$ cat src/rtl/pico_board_seq_if.sv
// PicoBlaze port-mapped sequencer that checks or commits a list of board-RAM cells,
// aggregating validity into status registers, and owns the interrupt latch.
module pico_board_seq_if #(
    parameter logic [7:0]        PORT_BASE   = 8'h20,
    parameter int                MAX_CELLS   = 5,
    parameter int                ADDR_W      = 8,
    parameter int                DATA_W      = 2,
    parameter int                RAM_LAT     = 1,
    parameter logic [ADDR_W-1:0] OOB_ADDR    = {ADDR_W{1'b1}},
    parameter bit                IRQ_ON_DONE = 1'b1
) (
    input  logic              clk,
    input  logic              reset,
    input  logic [7:0]        port_id,
    input  logic [7:0]        out_port,
    input  logic              write_strobe,
    output logic [7:0]        in_port,
    input  logic              interrupt_ack,
    input  logic              int_request,
    output logic              interrupt,
    output logic [ADDR_W-1:0] ram_addr,
    output logic              ram_we,
    output logic [DATA_W-1:0] ram_wdata,
    input  logic [DATA_W-1:0] ram_rdata,
    output logic              seq_busy
);
    localparam int CNT_W = $clog2(MAX_CELLS + 1);
    localparam logic [7:0] P_LIST = PORT_BASE;
    localparam logic [7:0] P_CMD  = PORT_BASE + 8'd1;
    localparam logic [7:0] P_WDAT = PORT_BASE + 8'd2;
    localparam logic [7:0] P_STAT = PORT_BASE + 8'd3;
    localparam logic [7:0] P_FIDX = PORT_BASE + 8'd4;

    localparam logic [2:0] S_IDLE = 3'd0, S_RD_ISSUE = 3'd1, S_RD_WAIT = 3'd2,
                           S_EVAL = 3'd3, S_WR = 3'd4, S_FIN = 3'd5;

    logic [MAX_CELLS-1:0][ADDR_W-1:0] list_q, list_d;
    logic [CNT_W-1:0]  cnt_q, cnt_d, idx_q, idx_d;
    logic [2:0]        state_q, state_d;
    logic [1:0]        lat_q, lat_d;
    logic [DATA_W-1:0] rdata_q, rdata_d, wdata_q, wdata_d, ram_wdata_q, ram_wdata_d;
    logic [ADDR_W-1:0] ram_addr_q, ram_addr_d;
    logic [7:0]        fail_idx_q, fail_idx_d, in_port_q, in_port_d;
    logic overflow_q, overflow_d, cmd_err_q, cmd_err_d, done_q, done_d, valid_q, valid_d;
    logic ram_we_q, ram_we_d, busy_q, busy_d, irq_q, irq_d;
    logic wr_list, wr_cmd, wr_wdat, cmd_clear, cmd_chk, cmd_com, cmd_bad, busy, seq_irq;

    function automatic logic [ADDR_W-1:0] cell_at(input logic [CNT_W-1:0] i);
        logic [ADDR_W-1:0] r;
        r = '0;
        for (int k = 0; k < MAX_CELLS; k++)
            if (CNT_W'(k) == i) r = list_q[k];
        return r;
    endfunction

    assign wr_list   = write_strobe && (port_id == P_LIST);
    assign wr_cmd    = write_strobe && (port_id == P_CMD);
    assign wr_wdat   = write_strobe && (port_id == P_WDAT);
    assign cmd_clear = wr_cmd && out_port[7];
    assign cmd_chk   = wr_cmd && !out_port[7] && out_port[0] && !out_port[1];
    assign cmd_com   = wr_cmd && !out_port[7] && out_port[1] && !out_port[0];
    assign cmd_bad   = wr_cmd && !out_port[7] && (out_port[0] == out_port[1]);
    assign busy      = (state_q != S_IDLE);

    always_comb begin
        list_d = list_q;  cnt_d = cnt_q;  idx_d = idx_q;  state_d = state_q;
        lat_d = lat_q;  rdata_d = rdata_q;  wdata_d = wdata_q;  fail_idx_d = fail_idx_q;
        overflow_d = overflow_q;  cmd_err_d = cmd_err_q;  done_d = done_q;  valid_d = valid_q;
        seq_irq = 1'b0;

        if (wr_list) begin
            if (busy) cmd_err_d = 1'b1;
            else if (cnt_q == CNT_W'(MAX_CELLS)) overflow_d = 1'b1;
            else begin
                for (int k = 0; k < MAX_CELLS; k++)
                    if (CNT_W'(k) == cnt_q) list_d[k] = out_port[ADDR_W-1:0];
                cnt_d = cnt_q + 1'b1;
            end
        end
        if (wr_wdat) begin
            if (busy) cmd_err_d = 1'b1;
            else wdata_d = out_port[DATA_W-1:0];
        end
        if (wr_cmd && !out_port[7] && (busy || cmd_bad)) cmd_err_d = 1'b1;

        case (state_q)
            S_IDLE: if (cmd_chk || cmd_com) begin
                valid_d = 1'b0;  fail_idx_d = 8'hFF;  idx_d = '0;  done_d = 1'b0;
                if (cnt_q == '0) begin
                    done_d = 1'b1;  state_d = S_FIN;
                end else if (cmd_chk)
                    state_d = (cell_at('0) == OOB_ADDR) ? S_EVAL : S_RD_ISSUE;
                else
                    state_d = S_WR;
            end
            S_RD_ISSUE: begin
                lat_d = '0;  state_d = S_RD_WAIT;
            end
            S_RD_WAIT: begin
                // Capture exactly RAM_LAT cycles after the address was issued
                if (lat_q == 2'(RAM_LAT - 1)) begin
                    rdata_d = ram_rdata;  state_d = S_EVAL;
                end else lat_d = lat_q + 1'b1;
            end
            S_EVAL: begin
                if (cell_at(idx_q) == OOB_ADDR || rdata_q != '0) begin
                    fail_idx_d = 8'(idx_q);  valid_d = 1'b0;  done_d = 1'b1;  state_d = S_FIN;
                end else if (idx_q == cnt_q - 1'b1) begin
                    valid_d = 1'b1;  done_d = 1'b1;  state_d = S_FIN;
                end else begin
                    idx_d = idx_q + 1'b1;
                    state_d = (cell_at(idx_q + 1'b1) == OOB_ADDR) ? S_EVAL : S_RD_ISSUE;
                end
            end
            S_WR: begin
                if (idx_q == cnt_q - 1'b1) begin
                    done_d = 1'b1;  state_d = S_FIN;
                end else idx_d = idx_q + 1'b1;
            end
            S_FIN: begin
                seq_irq = IRQ_ON_DONE;  state_d = S_IDLE;
            end
            default: state_d = S_IDLE;
        endcase

        if (cmd_clear) begin
            cnt_d = '0;  idx_d = '0;  overflow_d = 1'b0;  cmd_err_d = 1'b0;
            done_d = 1'b0;  valid_d = 1'b0;  state_d = S_IDLE;  seq_irq = 1'b0;
        end
    end

    // RAM-side outputs are registered from the next state so they line up with it
    always_comb begin
        ram_we_d    = (state_d == S_WR) && (cell_at(idx_d) != OOB_ADDR);
        ram_addr_d  = ram_addr_q;
        ram_wdata_d = ram_wdata_q;
        if (state_d == S_RD_ISSUE || ram_we_d) ram_addr_d = cell_at(idx_d);
        if (ram_we_d) ram_wdata_d = wdata_q;
        busy_d = (state_d != S_IDLE);
        irq_d  = interrupt_ack ? 1'b0 : ((int_request || seq_irq) ? 1'b1 : irq_q);
        case (port_id)
            P_LIST:  in_port_d = 8'(cnt_q);
            P_WDAT:  in_port_d = 8'(wdata_q);
            P_STAT:  in_port_d = {busy_q, done_q, valid_q, overflow_q, cmd_err_q, 3'b000};
            P_FIDX:  in_port_d = fail_idx_q;
            default: in_port_d = 8'h00;
        endcase
    end

    always_ff @(posedge clk) begin
        if (reset) begin
            list_q <= '0;  cnt_q <= '0;  idx_q <= '0;  state_q <= S_IDLE;  lat_q <= '0;
            rdata_q <= '0;  wdata_q <= '0;  fail_idx_q <= 8'hFF;  in_port_q <= 8'h00;
            overflow_q <= 1'b0;  cmd_err_q <= 1'b0;  done_q <= 1'b0;  valid_q <= 1'b0;
            ram_addr_q <= '0;  ram_we_q <= 1'b0;  ram_wdata_q <= '0;  busy_q <= 1'b0;  irq_q <= 1'b0;
        end else begin
            list_q <= list_d;  cnt_q <= cnt_d;  idx_q <= idx_d;  state_q <= state_d;  lat_q <= lat_d;
            rdata_q <= rdata_d;  wdata_q <= wdata_d;  fail_idx_q <= fail_idx_d;  in_port_q <= in_port_d;
            overflow_q <= overflow_d;  cmd_err_q <= cmd_err_d;  done_q <= done_d;  valid_q <= valid_d;
            ram_addr_q <= ram_addr_d;  ram_we_q <= ram_we_d;  ram_wdata_q <= ram_wdata_d;
            busy_q <= busy_d;  irq_q <= irq_d;
        end
    end

    assign in_port   = in_port_q;
    assign interrupt = irq_q;
    assign ram_addr  = ram_addr_q;
    assign ram_we    = ram_we_q;
    assign ram_wdata = ram_wdata_q;
    assign seq_busy  = busy_q;
endmodule

$ cat config.mk
export PLATFORM = ihp-sg13g2
export DESIGN_NAME = pico_board_seq_if
export DESIGN_NICKNAME = d
export VERILOG_FILES = /design/src/rtl/pico_board_seq_if.sv
export SDC_FILE = /design/constraint.sdc
export NUM_CORES = 1
export LEC_CHECK = 0
export BUFFER_PORTS_ARGS = -buffer_cell sg13g2_buf_4
export CORE_ASPECT_RATIO = 2
export CORE_MARGIN = 20
export CORE_UTILIZATION = 61
export CTS_CLUSTER_DIAMETER = 40
export DETAILED_ROUTE_END_ITERATION = 7
export GPL_TIMING_DRIVEN = 1
export PLACE_DENSITY = 0.82
export SLEW_MARGIN = 20
export SYNTH_ARGS = -nofsm -noshare
export SYNTH_HDL_FRONTEND = slang
export SYNTH_SLANG_ARGS = --single-unit
$ cat constraint.sdc
create_clock -name clk -period 3.5 [get_ports clk]
set_input_delay 0.35 -clock clk [delete_from_list [all_inputs] [get_ports clk]]
set_output_delay 0.35 -clock clk [all_outputs]
set_load 0.01 [all_outputs]
$ cat ihp-sg13g2_excerpts/config.mk
# From ihp-sg13g2/config.mk (excerpt)
# The design's config.mk overrides what is set with ?=.
export DONT_USE_CELLS += \
sg13g2_lgcp_1 \
sg13g2_sighold \
sg13g2_slgcp_1 \
sg13g2_dfrbp_2
export MIN_ROUTING_LAYER    ?= Metal2
export MAX_ROUTING_LAYER    ?= Metal5
$ cat ihp-sg13g2_excerpts/tech.lef
# From ihp-sg13g2/lef/sg13g2_tech.lef (excerpt)
LAYER Metal2
  TYPE ROUTING ;
  DIRECTION VERTICAL ;
  PITCH 0.48 ;
  WIDTH 0.20 ;
END Metal2
LAYER Metal3
  TYPE ROUTING ;
  DIRECTION HORIZONTAL ;
  PITCH 0.42 ;
  WIDTH 0.20 ;
END Metal3
LAYER Metal4
  TYPE ROUTING ;
  DIRECTION VERTICAL ;
  PITCH 0.48 ;
  WIDTH 0.20 ;
END Metal4
LAYER Metal5
  TYPE ROUTING ;
  DIRECTION HORIZONTAL ;
  PITCH 0.42 ;
  WIDTH 0.20 ;
END Metal5
# From ihp-sg13g2/lef/sg13g2_stdcell.lef (excerpt)
SITE CoreSite
  CLASS CORE ;
  SIZE 0.48 BY 3.78 ;
END CoreSite
$ cat ihp-sg13g2_excerpts/setRC.tcl
# From ihp-sg13g2/setRC.tcl (excerpt)
# kohm/um and pF/um, for estimates until the routed wires are extracted.
set_layer_rc -layer Metal2 -resistance 2.53519E-03 -capacitance 1.69121E-04
set_layer_rc -layer Metal3 -resistance 1.54329E-03 -capacitance 1.82832E-04
set_layer_rc -layer Metal4 -resistance 6.31424E-04 -capacitance 1.66454E-04
set_layer_rc -layer Metal5 -resistance 6.84051E-04 -capacitance 8.57431E-05
set_wire_rc -signal -resistance 2.07259E-03 -capacitance 1.73072E-04
set_wire_rc -clock -resistance 2.48603E-03 -capacitance 1.44812E-04
$ cat ihp-sg13g2_excerpts/cells.lib
/* Parts of the Liberty data used for synthesis and timing (excerpt, values as in the source).
   Cells: for some kinds of gate, the type with the most total area after synthesis of run 1. It
   also covers part of the worst setup path after synthesis of run 1. Some of that path's arcs have
   their delay table, in full. Further tables are examples, with their first few index points only.
   Other cells, attributes and tables are omitted. */
/* ihp-sg13g2/lib/sg13g2_stdcell_typ_1p20V_25C.lib */
library (sg13g2_stdcell_typ_1p20V_25C) {
  delay_model : table_lookup;
  capacitive_load_unit (1,pf);
  leakage_power_unit : "1pW";
  time_unit : "1ns";
  voltage_unit : "1V";
  input_threshold_pct_fall : 50;
  input_threshold_pct_rise : 50;
  nom_temperature : 25;
  nom_voltage : 1.2;
  output_threshold_pct_fall : 50;
  output_threshold_pct_rise : 50;
  slew_lower_threshold_pct_fall : 20;
  slew_lower_threshold_pct_rise : 20;
  slew_upper_threshold_pct_fall : 80;
  slew_upper_threshold_pct_rise : 80;
  operating_conditions (sg13g2_stdcell_typ_1p20V_25C) {
    process : 1;
    temperature : 25;
    voltage : 1.2;
  }
  lu_table_template (TIMING_DELAY_7x7ds1) {
    variable_1 : input_net_transition;
    variable_2 : total_output_net_capacitance;
  }
  power_lut_template (passive_POWER_7x1ds1) {
    variable_1 : input_transition_time;
  }
  cell (sg13g2_a21oi_1) {
    area : 9.072;
    cell_leakage_power : 114.477;
    pin (Y) {
      direction : "output";
      function : "!((A1*A2)+B1)";
    }
    pin (A1) {
      direction : "input";
      capacitance : 0.00301392;
    }
    pin (A2) {
      direction : "input";
      capacitance : 0.00304949;
    }
    pin (B1) {
      direction : "input";
      capacitance : 0.00287829;
    }
  }
  cell (sg13g2_buf_2) {
    area : 9.072;
    pin (X) {
      direction : "output";
      function : "A";
      timing () {
        related_pin : "A";
        timing_sense : positive_unate;
        timing_type : combinational;
        cell_rise (TIMING_DELAY_7x7ds1) {
          index_1 ("0.0186, 0.0966, 0.174, 0.3294, 0.6408, 1.263, 2.5074");
          index_2 ("0.001, 0.0468, 0.078, 0.1296, 0.216, 0.36, 0.6");
          values ( \
            "0.0560683, 0.126202, 0.169967, 0.241918, 0.362315, 0.562233, 0.895548", \
            "0.0935084, 0.164723, 0.20844, 0.280341, 0.400506, 0.601202, 0.934418", \
            "0.117733, 0.190429, 0.234213, 0.306203, 0.42641, 0.626761, 0.960431", \
            "0.152792, 0.229717, 0.272788, 0.344359, 0.46425, 0.664215, 0.997503", \
            "0.200937, 0.287749, 0.330368, 0.401223, 0.520785, 0.719891, 1.05289", \
            "0.26609, 0.368462, 0.411913, 0.48229, 0.601108, 0.800279, 1.13212", \
            "0.354724, 0.48041, 0.528316, 0.600564, 0.719995, 0.917843, 1.24889" \
          );
        }
      }
    }
    pin (A) {
      direction : "input";
      capacitance : 0.00261926;
    }
  }
  cell (sg13g2_dfrbpq_1) {
    area : 48.9888;
    cell_leakage_power : 510.516;
    pin (Q) {
      direction : "output";
      function : "IQ";
    }
    pin (CLK) {
      direction : "input";
      capacitance : 0.00276968;
      internal_power () {
        rise_power (passive_POWER_7x1ds1) {
          index_1 ("0.0186, 0.0966");
          values ( \
            "0.0110468, 0.0106605" \
          );
        }
      }
    }
    pin (D) {
      direction : "input";
      capacitance : 0.00141962;
    }
    pin (RESET_B) {
      direction : "input";
      capacitance : 0.00508666;
    }
    ff (IQ,IQN) {
      clear : "RESET_B'";
      clocked_on : "CLK";
      next_state : "D";
    }
  }
  cell (sg13g2_mux2_1) {
    area : 18.144;
    cell_leakage_power : 246.339;
    pin (X) {
      direction : "output";
      function : "(!S*A0)+(S*A1)";
    }
    pin (A0) {
      direction : "input";
      capacitance : 0.00278055;
    }
    pin (A1) {
      direction : "input";
      capacitance : 0.00288461;
    }
    pin (S) {
      direction : "input";
      capacitance : 0.00505031;
    }
  }
  cell (sg13g2_nand2_1) {
    area : 7.2576;
    cell_leakage_power : 81.2456;
    pin (Y) {
      direction : "output";
      function : "!(A*B)";
    }
    pin (A) {
      direction : "input";
      capacitance : 0.00288593;
    }
    pin (B) {
      direction : "input";
      capacitance : 0.00297812;
    }
  }
  cell (sg13g2_nand4_1) {
    area : 10.8864;
    pin (Y) {
      direction : "output";
      function : "!(A*B*C*D)";
      timing () {
        related_pin : "D";
        timing_sense : negative_unate;
        timing_type : combinational;
        cell_fall (TIMING_DELAY_7x7ds1) {
          index_1 ("0.0186, 0.0966, 0.174, 0.3294, 0.6408, 1.263, 2.5074");
          index_2 ("0.001, 0.0234, 0.039, 0.0648, 0.108, 0.18, 0.3");
          values ( \
            "0.0829563, 0.26089, 0.383439, 0.585524, 0.924268, 1.4886, 2.429", \
            "0.108794, 0.289985, 0.412895, 0.615797, 0.954387, 1.51909, 2.45905", \
            "0.1265, 0.313436, 0.436884, 0.639755, 0.978807, 1.54337, 2.48389", \
            "0.15249, 0.354015, 0.480567, 0.684932, 1.02435, 1.58912, 2.53059", \
            "0.187634, 0.422377, 0.557601, 0.77073, 1.11463, 1.68012, 2.62139", \
            "0.228723, 0.531543, 0.685669, 0.918641, 1.28188, 1.86062, 2.80524", \
            "0.284925, 0.693449, 0.885356, 1.15815, 1.56272, 2.18255, 3.1595" \
          );
        }
      }
    }
    pin (A) {
      direction : "input";
      capacitance : 0.00287103;
    }
    pin (B) {
      direction : "input";
      capacitance : 0.00301034;
    }
    pin (C) {
      direction : "input";
      capacitance : 0.00302907;
    }
    pin (D) {
      direction : "input";
      capacitance : 0.00299934;
    }
  }
  cell (sg13g2_nor2b_1) {
    area : 9.072;
    cell_leakage_power : 130.258;
    pin (Y) {
      direction : "output";
      function : "!(A+!B_N)";
    }
    pin (A) {
      direction : "input";
      capacitance : 0.00292348;
    }
    pin (B_N) {
      direction : "input";
      capacitance : 0.00226593;
    }
  }
  cell (sg13g2_nor4_1) {
    area : 10.8864;
    pin (Y) {
      direction : "output";
      function : "!(A+B+C+D)";
      timing () {
        related_pin : "C";
        timing_sense : negative_unate;
        timing_type : combinational;
        cell_fall (TIMING_DELAY_7x7ds1) {
          index_1 ("0.0186, 0.0966, 0.174, 0.3294, 0.6408, 1.263, 2.5074");
          index_2 ("0.001, 0.0234, 0.039, 0.0648, 0.108, 0.18, 0.3");
          values ( \
            "0.0292068, 0.0805655, 0.115359, 0.17273, 0.268886, 0.428424, 0.694622", \
            "0.0591846, 0.127837, 0.164971, 0.223182, 0.3191, 0.478807, 0.744991", \
            "0.0762581, 0.164032, 0.206986, 0.269991, 0.36816, 0.527997, 0.794021", \
            "0.0988753, 0.218884, 0.273313, 0.348912, 0.458717, 0.624486, 0.89124", \
            "0.128001, 0.298578, 0.372956, 0.472194, 0.608739, 0.800557, 1.08461", \
            "0.161195, 0.408584, 0.514906, 0.65203, 0.836714, 1.08117, 1.4199", \
            "0.192162, 0.544527, 0.702036, 0.90352, 1.15986, 1.49871, 1.94061" \
          );
        }
      }
    }
    pin (A) {
      direction : "input";
      capacitance : 0.00298675;
    }
    pin (B) {
      direction : "input";
      capacitance : 0.003003;
    }
    pin (C) {
      direction : "input";
      capacitance : 0.00297233;
    }
    pin (D) {
      direction : "input";
      capacitance : 0.00283259;
    }
  }
}
# Use of the excerpt's cells after synthesis of run 1
[synth_cells_by_type] cell="dfrbpq_1" n=84 total_area_um2=4115.1
[synth_cells_by_type] cell="nand2_1" n=112 total_area_um2=812.9
[synth_cells_by_type] cell="a21oi_1" n=68 total_area_um2=616.9
[synth_cells_by_type] cell="mux2_1" n=30 total_area_um2=544.3
[synth_cells_by_type] cell="nor2b_1" n=42 total_area_um2=381.0
[synth_cells_by_type] cell="nand4_1" n=16 total_area_um2=174.2
[synth_cells_by_type] cell="buf_2" n=12 total_area_um2=108.9
[synth_cells_by_type] cell="nor4_1" n=7 total_area_um2=76.2
[synth_cells_by_type] cell="other types (28)" n=316 total_area_um2=3165.0
[synth_cells_by_type] cell="all cells" n=687 total_area_um2=9994.4

# Worst setup path after synthesis of run 1, arc by arc
# No wires, ideal clock.
[synth_path_start] path_type="input -> register" port_arrival_ns=0.3500
[synth_path_arcs] cell="buf_2" pins="A->X" edges="rise->rise" input_slew_ns=0.0000 output_load_pF=0.0292 cell_delay_ns=0.0901
[synth_path_arcs] cell="xor2_1" pins="A->X" edges="rise->rise" input_slew_ns=0.0694 output_load_pF=0.0089 cell_delay_ns=0.1427
[synth_path_arcs] cell="and2_1" pins="B->X" edges="rise->rise" input_slew_ns=0.1034 output_load_pF=0.0031 cell_delay_ns=0.1102
[synth_path_arcs] cell="nand4_1" pins="D->Y" edges="rise->fall" input_slew_ns=0.0320 output_load_pF=0.0143 cell_delay_ns=0.1936
[synth_path_arcs] cell="a21oi_1" pins="A2->Y" edges="fall->rise" input_slew_ns=0.1964 output_load_pF=0.0049 cell_delay_ns=0.1296
[synth_path_arcs] cell="and2_1" pins="B->X" edges="rise->rise" input_slew_ns=0.0848 output_load_pF=0.0030 cell_delay_ns=0.1035
[synth_path_arcs] cell="a221oi_1" pins="A2->Y" edges="rise->fall" input_slew_ns=0.0307 output_load_pF=0.0026 cell_delay_ns=0.0674
[synth_path_arcs] cell="buf_2" pins="A->X" edges="fall->fall" input_slew_ns=0.0710 output_load_pF=0.0164 cell_delay_ns=0.1064
[synth_path_arcs] cell="buf_4" pins="A->X" edges="fall->fall" input_slew_ns=0.0395 output_load_pF=0.0451 cell_delay_ns=0.1032
[synth_path_arcs] cell="mux2_1" pins="S->X" edges="fall->rise" input_slew_ns=0.0489 output_load_pF=0.0026 cell_delay_ns=0.1334
[synth_path_arcs] cell="and3_1" pins="C->X" edges="rise->rise" input_slew_ns=0.0318 output_load_pF=0.0060 cell_delay_ns=0.1247
[synth_path_arcs] cell="nor4_1" pins="C->Y" edges="rise->fall" input_slew_ns=0.0445 output_load_pF=0.0026 cell_delay_ns=0.0432
[synth_path_arcs] cell="a21o_1" pins="B1->X" edges="fall->fall" input_slew_ns=0.0426 output_load_pF=0.0026 cell_delay_ns=0.1047
[synth_path_arcs] cell="or4_1" pins="A->X" edges="fall->fall" input_slew_ns=0.0274 output_load_pF=0.0029 cell_delay_ns=0.1966
[synth_path_arcs] cell="a22oi_1" pins="B1->Y" edges="fall->rise" input_slew_ns=0.0418 output_load_pF=0.0027 cell_delay_ns=0.0760
[synth_path_arcs] cell="buf_2" pins="A->X" edges="rise->rise" input_slew_ns=0.0660 output_load_pF=0.0172 cell_delay_ns=0.1038
[synth_path_arcs] cell="nand2_2" pins="A->Y" edges="rise->fall" input_slew_ns=0.0480 output_load_pF=0.0239 cell_delay_ns=0.0899
[synth_path_arcs] cell="a221oi_1" pins="A1->Y" edges="fall->rise" input_slew_ns=0.0885 output_load_pF=0.0014 cell_delay_ns=0.1359
[synth_capture] arrival_time_ns=2.4050 t_required_ns=3.3620 path_slack_ns=0.9569

==> results of run 1 <==
-- worst max-delay path, delay by kind of cell, from the launching register on --
| kind | cells | cell delay [ns] |
|---|---|---|
| compound gates | 6 | 0.94 |
| mux | 1 | 0.12 |
| buf+inv | 5 | 0.83 |
| flops | 1 | 0.22 |
| simple gates | 7 | 1.08 |
-- power by group --
part	internal [W]	switching [W]
Combinational	0.0000198	0.0000398
Clock	0.000694	0.000313
Sequential	0.00129	0.000000548
Total	0.00201	0.000353
-- cells by family (layout without fill, tap and decap cells) --
| family | count (synthesis) | after routing | synth area share |
|---|---|---|---|
| other | 1 | 84 | 0.000726 |
| AOI/OAI and AO/OA | 156 | 156 | 0.158 |
| buffers and inverters | 72 | 141 | 0.0715 |
| and+or+nand+nor | 340 | 340 | 0.298 |
| muxes | 30 | 30 | 0.0545 |
| DFF | 84 | 84 | 0.412 |
| xor gates and xnor gates | 4 | 4 | 0.00581 |
-- per-stage QoR --
step | area [um^2] | instances
after global routing | 11800 | 839
after CTS | 11800 | 831
after floorplan | 10600 | 770
after global placement | 10900 | 802
after detailed placement | 10900 | 802
final | 11800 | 839
-- registers in the layout (all words and copies together), names as in the netlist, 2 cells and up --
name / cells
list_q: 40
cnt_q: 3
lat_q: 2
ram_addr: 8
wdata_q: 2
fail_idx_q: 4
ram_wdata: 2
state_q: 3
rdata_q: 2
in_port: 8
idx_q: 3
-- what timing repair did --
item	4_1_cts	5_1_grt
hold endpoints to repair	0	0
hold buffers	0	0
resized for setup	0	1
setup buffers	0	8
endpoints found under the setup margin	0	11
-- path summary, 6_finish.rpt --
kind                 startpoint      endpoint  cells after the start
hold / removal    interrupt_ack     interrupt                      2
setup / recovery       idx_q[0]  ram_wdata[0]                     19
hold reg to reg       cmd_err_q     cmd_err_q                      2
setup reg to reg       idx_q[0]  ram_wdata[0]                     19
-- cell type report --
| cell class | instances | area (um^2) | share of cell area |
|---|---|---|---|
| Multi-Input combinational cell | 530 | 5170 | 0.437 |
| Inverter | 15 | 81.6 | 0.00690 |
| Clock buffer | 17 | 749 | 0.0633 |
| Timing Repair Buffer | 97 | 1040 | 0.0880 |
| Clock inverter | 12 | 65.3 | 0.00552 |
| Sequential cell | 84 | 4120 | 0.348 |
| Tie cell | 84 | 610 | 0.0515 |
-- cell usage after synthesis (3+ instances only) --
master / count
nand2_1: 112
dfrbpq_1: 84
a21oi_1: 68
nor2_1: 43
nor2b_1: 42
o21ai_1: 36
buf_1: 30
mux2_1: 30
a22oi_1: 29
nand3_1: 28
and2_1: 20
nand2b_1: 18
nor3_1: 18
a221oi_1: 16
nand4_1: 16
inv_1: 15
buf_2: 12
buf_4: 10
nand3b_1: 9
a21o_1: 7
and3_1: 7
nor4_1: 7
or2_1: 4
buf_8: 3
nor2b_2: 3
or3_1: 3
-- metal layers --
layer,up-vias,track usage
Metal1,2673,-
Metal2,2621,0.331
Metal3,477,0.130
Metal4,18,0.0424
Metal5,-,0
-- placed cells by master, fill, tap and decap left out, drive strengths merged --
| cell type | instances |
|---|---|
| nand3b | 9 |
| nor4 | 8 |
| buf | 114 |
| and3 | 7 |
| mux2 | 30 |
| dfrbpq | 84 |
| tiehi | 84 |
| nand2b | 18 |
| nor3 | 20 |
| or2 | 4 |
| a221oi | 16 |
| inv | 27 |
| a22oi | 29 |
| a21o | 7 |
| or4 | 2 |
| and2 | 20 |
| nor2b | 45 |
| nor2 | 45 |
| and4 | 1 |
| nand4 | 16 |
| a21oi | 68 |
| nand2 | 114 |
| o21ai | 36 |
| xor2 | 2 |
| xnor2 | 2 |
| or3 | 3 |
| nand3 | 28 |
==> flow_summary.ini, run 1 <==
[status]
run_status = finished with violations
violations = fanout limit

[route]
dr_wl_metal3_um = 7900
vias_per_cell = 6.90
ant_nets = 0
vias = 5789
wl_metal4_um = 3770
routedWlPerCell_um = 28.4
wirelength_metal2_um = 12100
drc_errors = 0
highest_layer = Metal5
wl_um = 23800
drtIter0Drc = 624
dr.pass1.iters = 5

[global_route]
grt_max_degree = 17
overflow = 0
grt_usage = 0.117
grt_pass1_wl_um = 36300
grt_pass1_vias = 5163
antenna_found_initial = 0

[clock_network]
clockBufferDepth = 2
path_clk_slew_ns = 0.03
cts-htree-levels = 4
cts_tree = built
cts.sinks = 84
cts-root-buf = buf_8
numCtsBuffers = 17
worstSkewPairLatency_ns = 0.30

[placed_design]
port_buffers = 43
gp_congestion = 0.572
hpwl_um = 19100
post-place-ws_ns = 0.0116

[floorplan]
ios = 44
num_rows = 47
die_w_um = 131
die_area_um2 = 28800
core_area_um2 = 16000
die_y_um = 221
start_util = 0.623
n_tap_cell = 0

[timing]
fin_setup_tns_ns = 0
drv_fanout = 1
max_slew_margin = 0.766
setup_viol = 0
min_period_ns = 3.31
worstMarginPinSlew_ns = 0.587
fmax_ghz = 0.302
final_max_slew_viol_count = 0
final.period_utilization = 0.947
layout_setup_ws_ns = 0.187
hold_ws_ns = 0.184
hold_viol = 0
finClkSkew_ns = 0.0108
rsz0062_at_grt = no

[synthesis]
yosys_warnings = 1
avgSynthCellArea_um2 = 14.5
synth_top_cell_by_area = dfrbpq_1
ys_ff_latch = 84
synth_area_um2 = 10000
yosysUniqueCellTypes = 36
yosysTopAreaCellShare = 0.412
seq_area_frac_synth = 0.412
syn_inst = 687
synth_ff_type = dfrbpq_1
synthTopCellsByArea = dfrbpq_1 (41%), nand2_1 (8.1%), a21oi_1 (6.2%)

[final_layout]
finish.utilization = 0.738
drive_above_1_share = 0.0918
fillers = 770
final_nets = 852
area_growth_pct = 18.4
diodes = 0

[power_and_ir_drop]
vdd_drop_max_v = 0.00373
p_per_area_nw_per_um2 = 200
leakage_nw = 325
total_power_w = 0.00236

[setup_path]
path_cells = buf_1 -> and2_1 -> nand3_1 -> a22oi_1 -> a21o_1 -> nand3_1 -> a221oi_1 -> buf_2 -> buf_2 -> mux2_1 -> a22oi_1 -> nor2b_1 -> nor4_1 -> nand4_1 -> a22oi_1 -> buf_2 -> buf_1 -> nand2b_1 -> a21oi_1
path_class = register to register
required_ns = 3.67
crit_slowest_cell = a221oi_1
crit_arrival_ns = 3.49
critPathCaptureType = register
reg2reg_setup_slack_ns = 0.19
startpoint_type = register
cpPeakStageDelay_ns = 0.36
worstPathMaxFanout = 8

[worst_hold_path]
hp-class = input port to register

[flow_run]
drv_cap = 0
Power figures use the tool's default switching activity.
==> run 2, diff against run 1 <==
--- a/config.mk
+++ b/config.mk
@@ -6,13 +6,14 @@
 export NUM_CORES = 1
 export LEC_CHECK = 0
 export BUFFER_PORTS_ARGS = -buffer_cell sg13g2_buf_4
+export CAP_MARGIN = 20
 export CORE_ASPECT_RATIO = 2
 export CORE_MARGIN = 20
-export CORE_UTILIZATION = 61
+export CORE_UTILIZATION = 66
 export CTS_CLUSTER_DIAMETER = 40
 export DETAILED_ROUTE_END_ITERATION = 7
 export GPL_TIMING_DRIVEN = 1
-export PLACE_DENSITY = 0.82
+export PLACE_DENSITY = 0.88
 export SLEW_MARGIN = 20
 export SYNTH_ARGS = -nofsm -noshare
 export SYNTH_HDL_FRONTEND = slang
==> constraint.sdc (replaced) <==
create_clock -name clk -period 4 [get_ports clk]
set_input_delay 0.4 -clock clk [delete_from_list [all_inputs] [get_ports clk]]
set_output_delay 0.4 -clock clk [all_outputs]
set_load 0.01 [all_outputs]
==> run 2 against run 1 <==
- the run still ends with fanout limit unresolved
- die area shrank 5.8%
- global-route usage grew 0.62 points
- register-to-register slack gained 0.22 ns
- critical path depth shrank 3
- sequential power shrank 12%
- power shrank 13%
- clock power shrank 13%
- sequential share of layout area grew 0.37 points
- setup slack gained 0.22 ns
- routed wire length grew 0.55%
- clock skew shrank 0.0020 ns
- flip-flop and latch count is the same
==> flow_summary.ini, run 2 (synthesized netlist as in run 1, its figures left out) <==
[clock_network]
worstSkewPairLatency_ns = 0.30
postCtsSetupBuffers = 0
cts_resized = 0
numCtsBuffers = 17
cts-htree-levels = 4
clockBufferDepth = 2
cts.sinks = 84
path_clk_slew_ns = 0.03
cts_hold_buf = 0
cts_tree = built
cts-root-buf = buf_8

[timing]
hold_ws_ns = 0.237
rsz0062_at_grt = no
max_slew_margin = 0.724
worstMarginPinSlew_ns = 0.691
drv_fanout = 1
min_period_ns = 3.60
finClkSkew_ns = 0.00878
fmax_ghz = 0.278
setup_viol = 0
final_max_slew_viol_count = 0
final.period_utilization = 0.899
hold_viol = 0
fin_setup_tns_ns = 0

[worst_hold_path]
hp-class = input port to register
hold_start = interrupt_ack
hold_depth = 2
hold_end = interrupt

[global_route]
grt_max_degree = 17
overflow = 0
grt_pass1_wl_um = 35800
grt_usage = 0.123
grt_pass1_vias = 5141
antenna_found_initial = 0

[floorplan]
ios = 44
die_area_um2 = 27200
die_w_um = 127
die_y_um = 214
num_rows = 45
n_tap_cell = 0
start_util = 0.680
core_area_um2 = 14700

[route]
vias = 5680
dr.pass1.iters = 5
drtIter0Drc = 577
vias_per_cell = 6.87
drc_errors = 0
wl_um = 24000
ant_nets = 0
routedWlPerCell_um = 29.0

[setup_path]
startpoint_type = register
worstRegToRegCells = 16
path_class = register to register
critPathCaptureType = register
crit_arrival_ns = 3.75
reg2reg_setup_slack_ns = 0.40
rr_startpoint = idx_q[0]
worstPathMaxFanout = 8
required_ns = 4.15
reg2reg_to = ram_addr[6]

[status]
violations = fanout limit
run_status = finished with violations

[placed_design]
port_buffers = 43
hpwl_um = 18800
gp_congestion = 0.576

[final_layout]
drive_above_1_share = 0.0846
largest_register = list_q
final_common_cell = nand2_1
area_growth_pct = 17.1
final_nets = 840
largest_reg_flops = 40
final_cell_mix = nand2_1 (112), dfrbpq_1 (84), tiehi (84), a21oi_1 (68)
diodes = 0

[power_and_ir_drop]
leakage_nw = 259
vdd_drop_max_v = 0.00614
total_power_w = 0.00206
p_per_area_nw_per_um2 = 176

[flow_run]
drv_cap = 0
[run 2: area by class of cell]
type	count	area, um^2
Sequential cell	84	4120
Timing Repair Buffer	85	929
Fill cell	622	2990
Inverter	15	81.6
Clock inverter	12	65.3
Multi-Input combinational cell	530	5160
Tie cell	84	610
Clock buffer	17	749
[run 2: worst max-delay path, cell delays in order (launching register included)]
cell,delay [ns]
dfrbpq_1,0.28
buf_1,0.23
mux2_1,0.16
a22oi_1,0.06
o21ai_1,0.19
and4_1,0.22
nand3_1,0.20
a221oi_1,0.41
nor2b_1,0.22
buf_1,0.19
a22oi_1,0.17
nor2b_1,0.11
nor4_1,0.18
nand4_1,0.13
a22oi_1,0.29
nand2_2,0.22
a221oi_1,0.18
[run 2: how the worst max path moves through the flow]
| stage | start | end | slack [ns] | depth (start not counted) |
|---|---|---|---|---|
| floorplan | out_port[1] | ram_addr[0] | 1.41 | 18 |
| global placement | out_port[0] | ram_addr[7] | 0.76 | 16 |
| detailed placement | idx_q[0] | ram_addr[6] | 0.57 | 16 |
| CTS | idx_q[0] | ram_addr[1] | 0.53 | 16 |
| global route | idx_q[0] | ram_addr[1] | 0.21 | 16 |
| finish | idx_q[0] | ram_addr[6] | 0.40 | 16 |
[run 2: routing by layer]
| metal | global-route usage | vias to the layer above | routed length [um] |
|---|---|---|---|
| Metal5 | 0 | - | 57 |
| Metal4 | 0.0458 | 26 | 4060 |
| Metal3 | 0.130 | 480 | 7730 |
| Metal2 | 0.350 | 2523 | 12100 |
| Metal1 | - | 2651 | - |
[run 2: through the flow]
stage	instance area, um^2	utilization	worst slack, ns	cells
global route	11700	0.797	0.214	827
floorplan	10600	-	1.41	770
detailed placement	10900	0.741	0.566	798
global placement	10900	0.741	0.757	798
finish	11700	0.797	0.403	827
CTS	11700	0.797	0.530	827
[run 2: report_power, final]
| part | total [W] | switching (W) | internal, W |
|---|---|---|---|
| combinational | 0.0000518 | 0.0000343 | 0.0000174 |
| clock | 0.000877 | 0.000270 | 0.000607 |
| sequential | 0.00113 | 0.000000507 | 0.00113 |
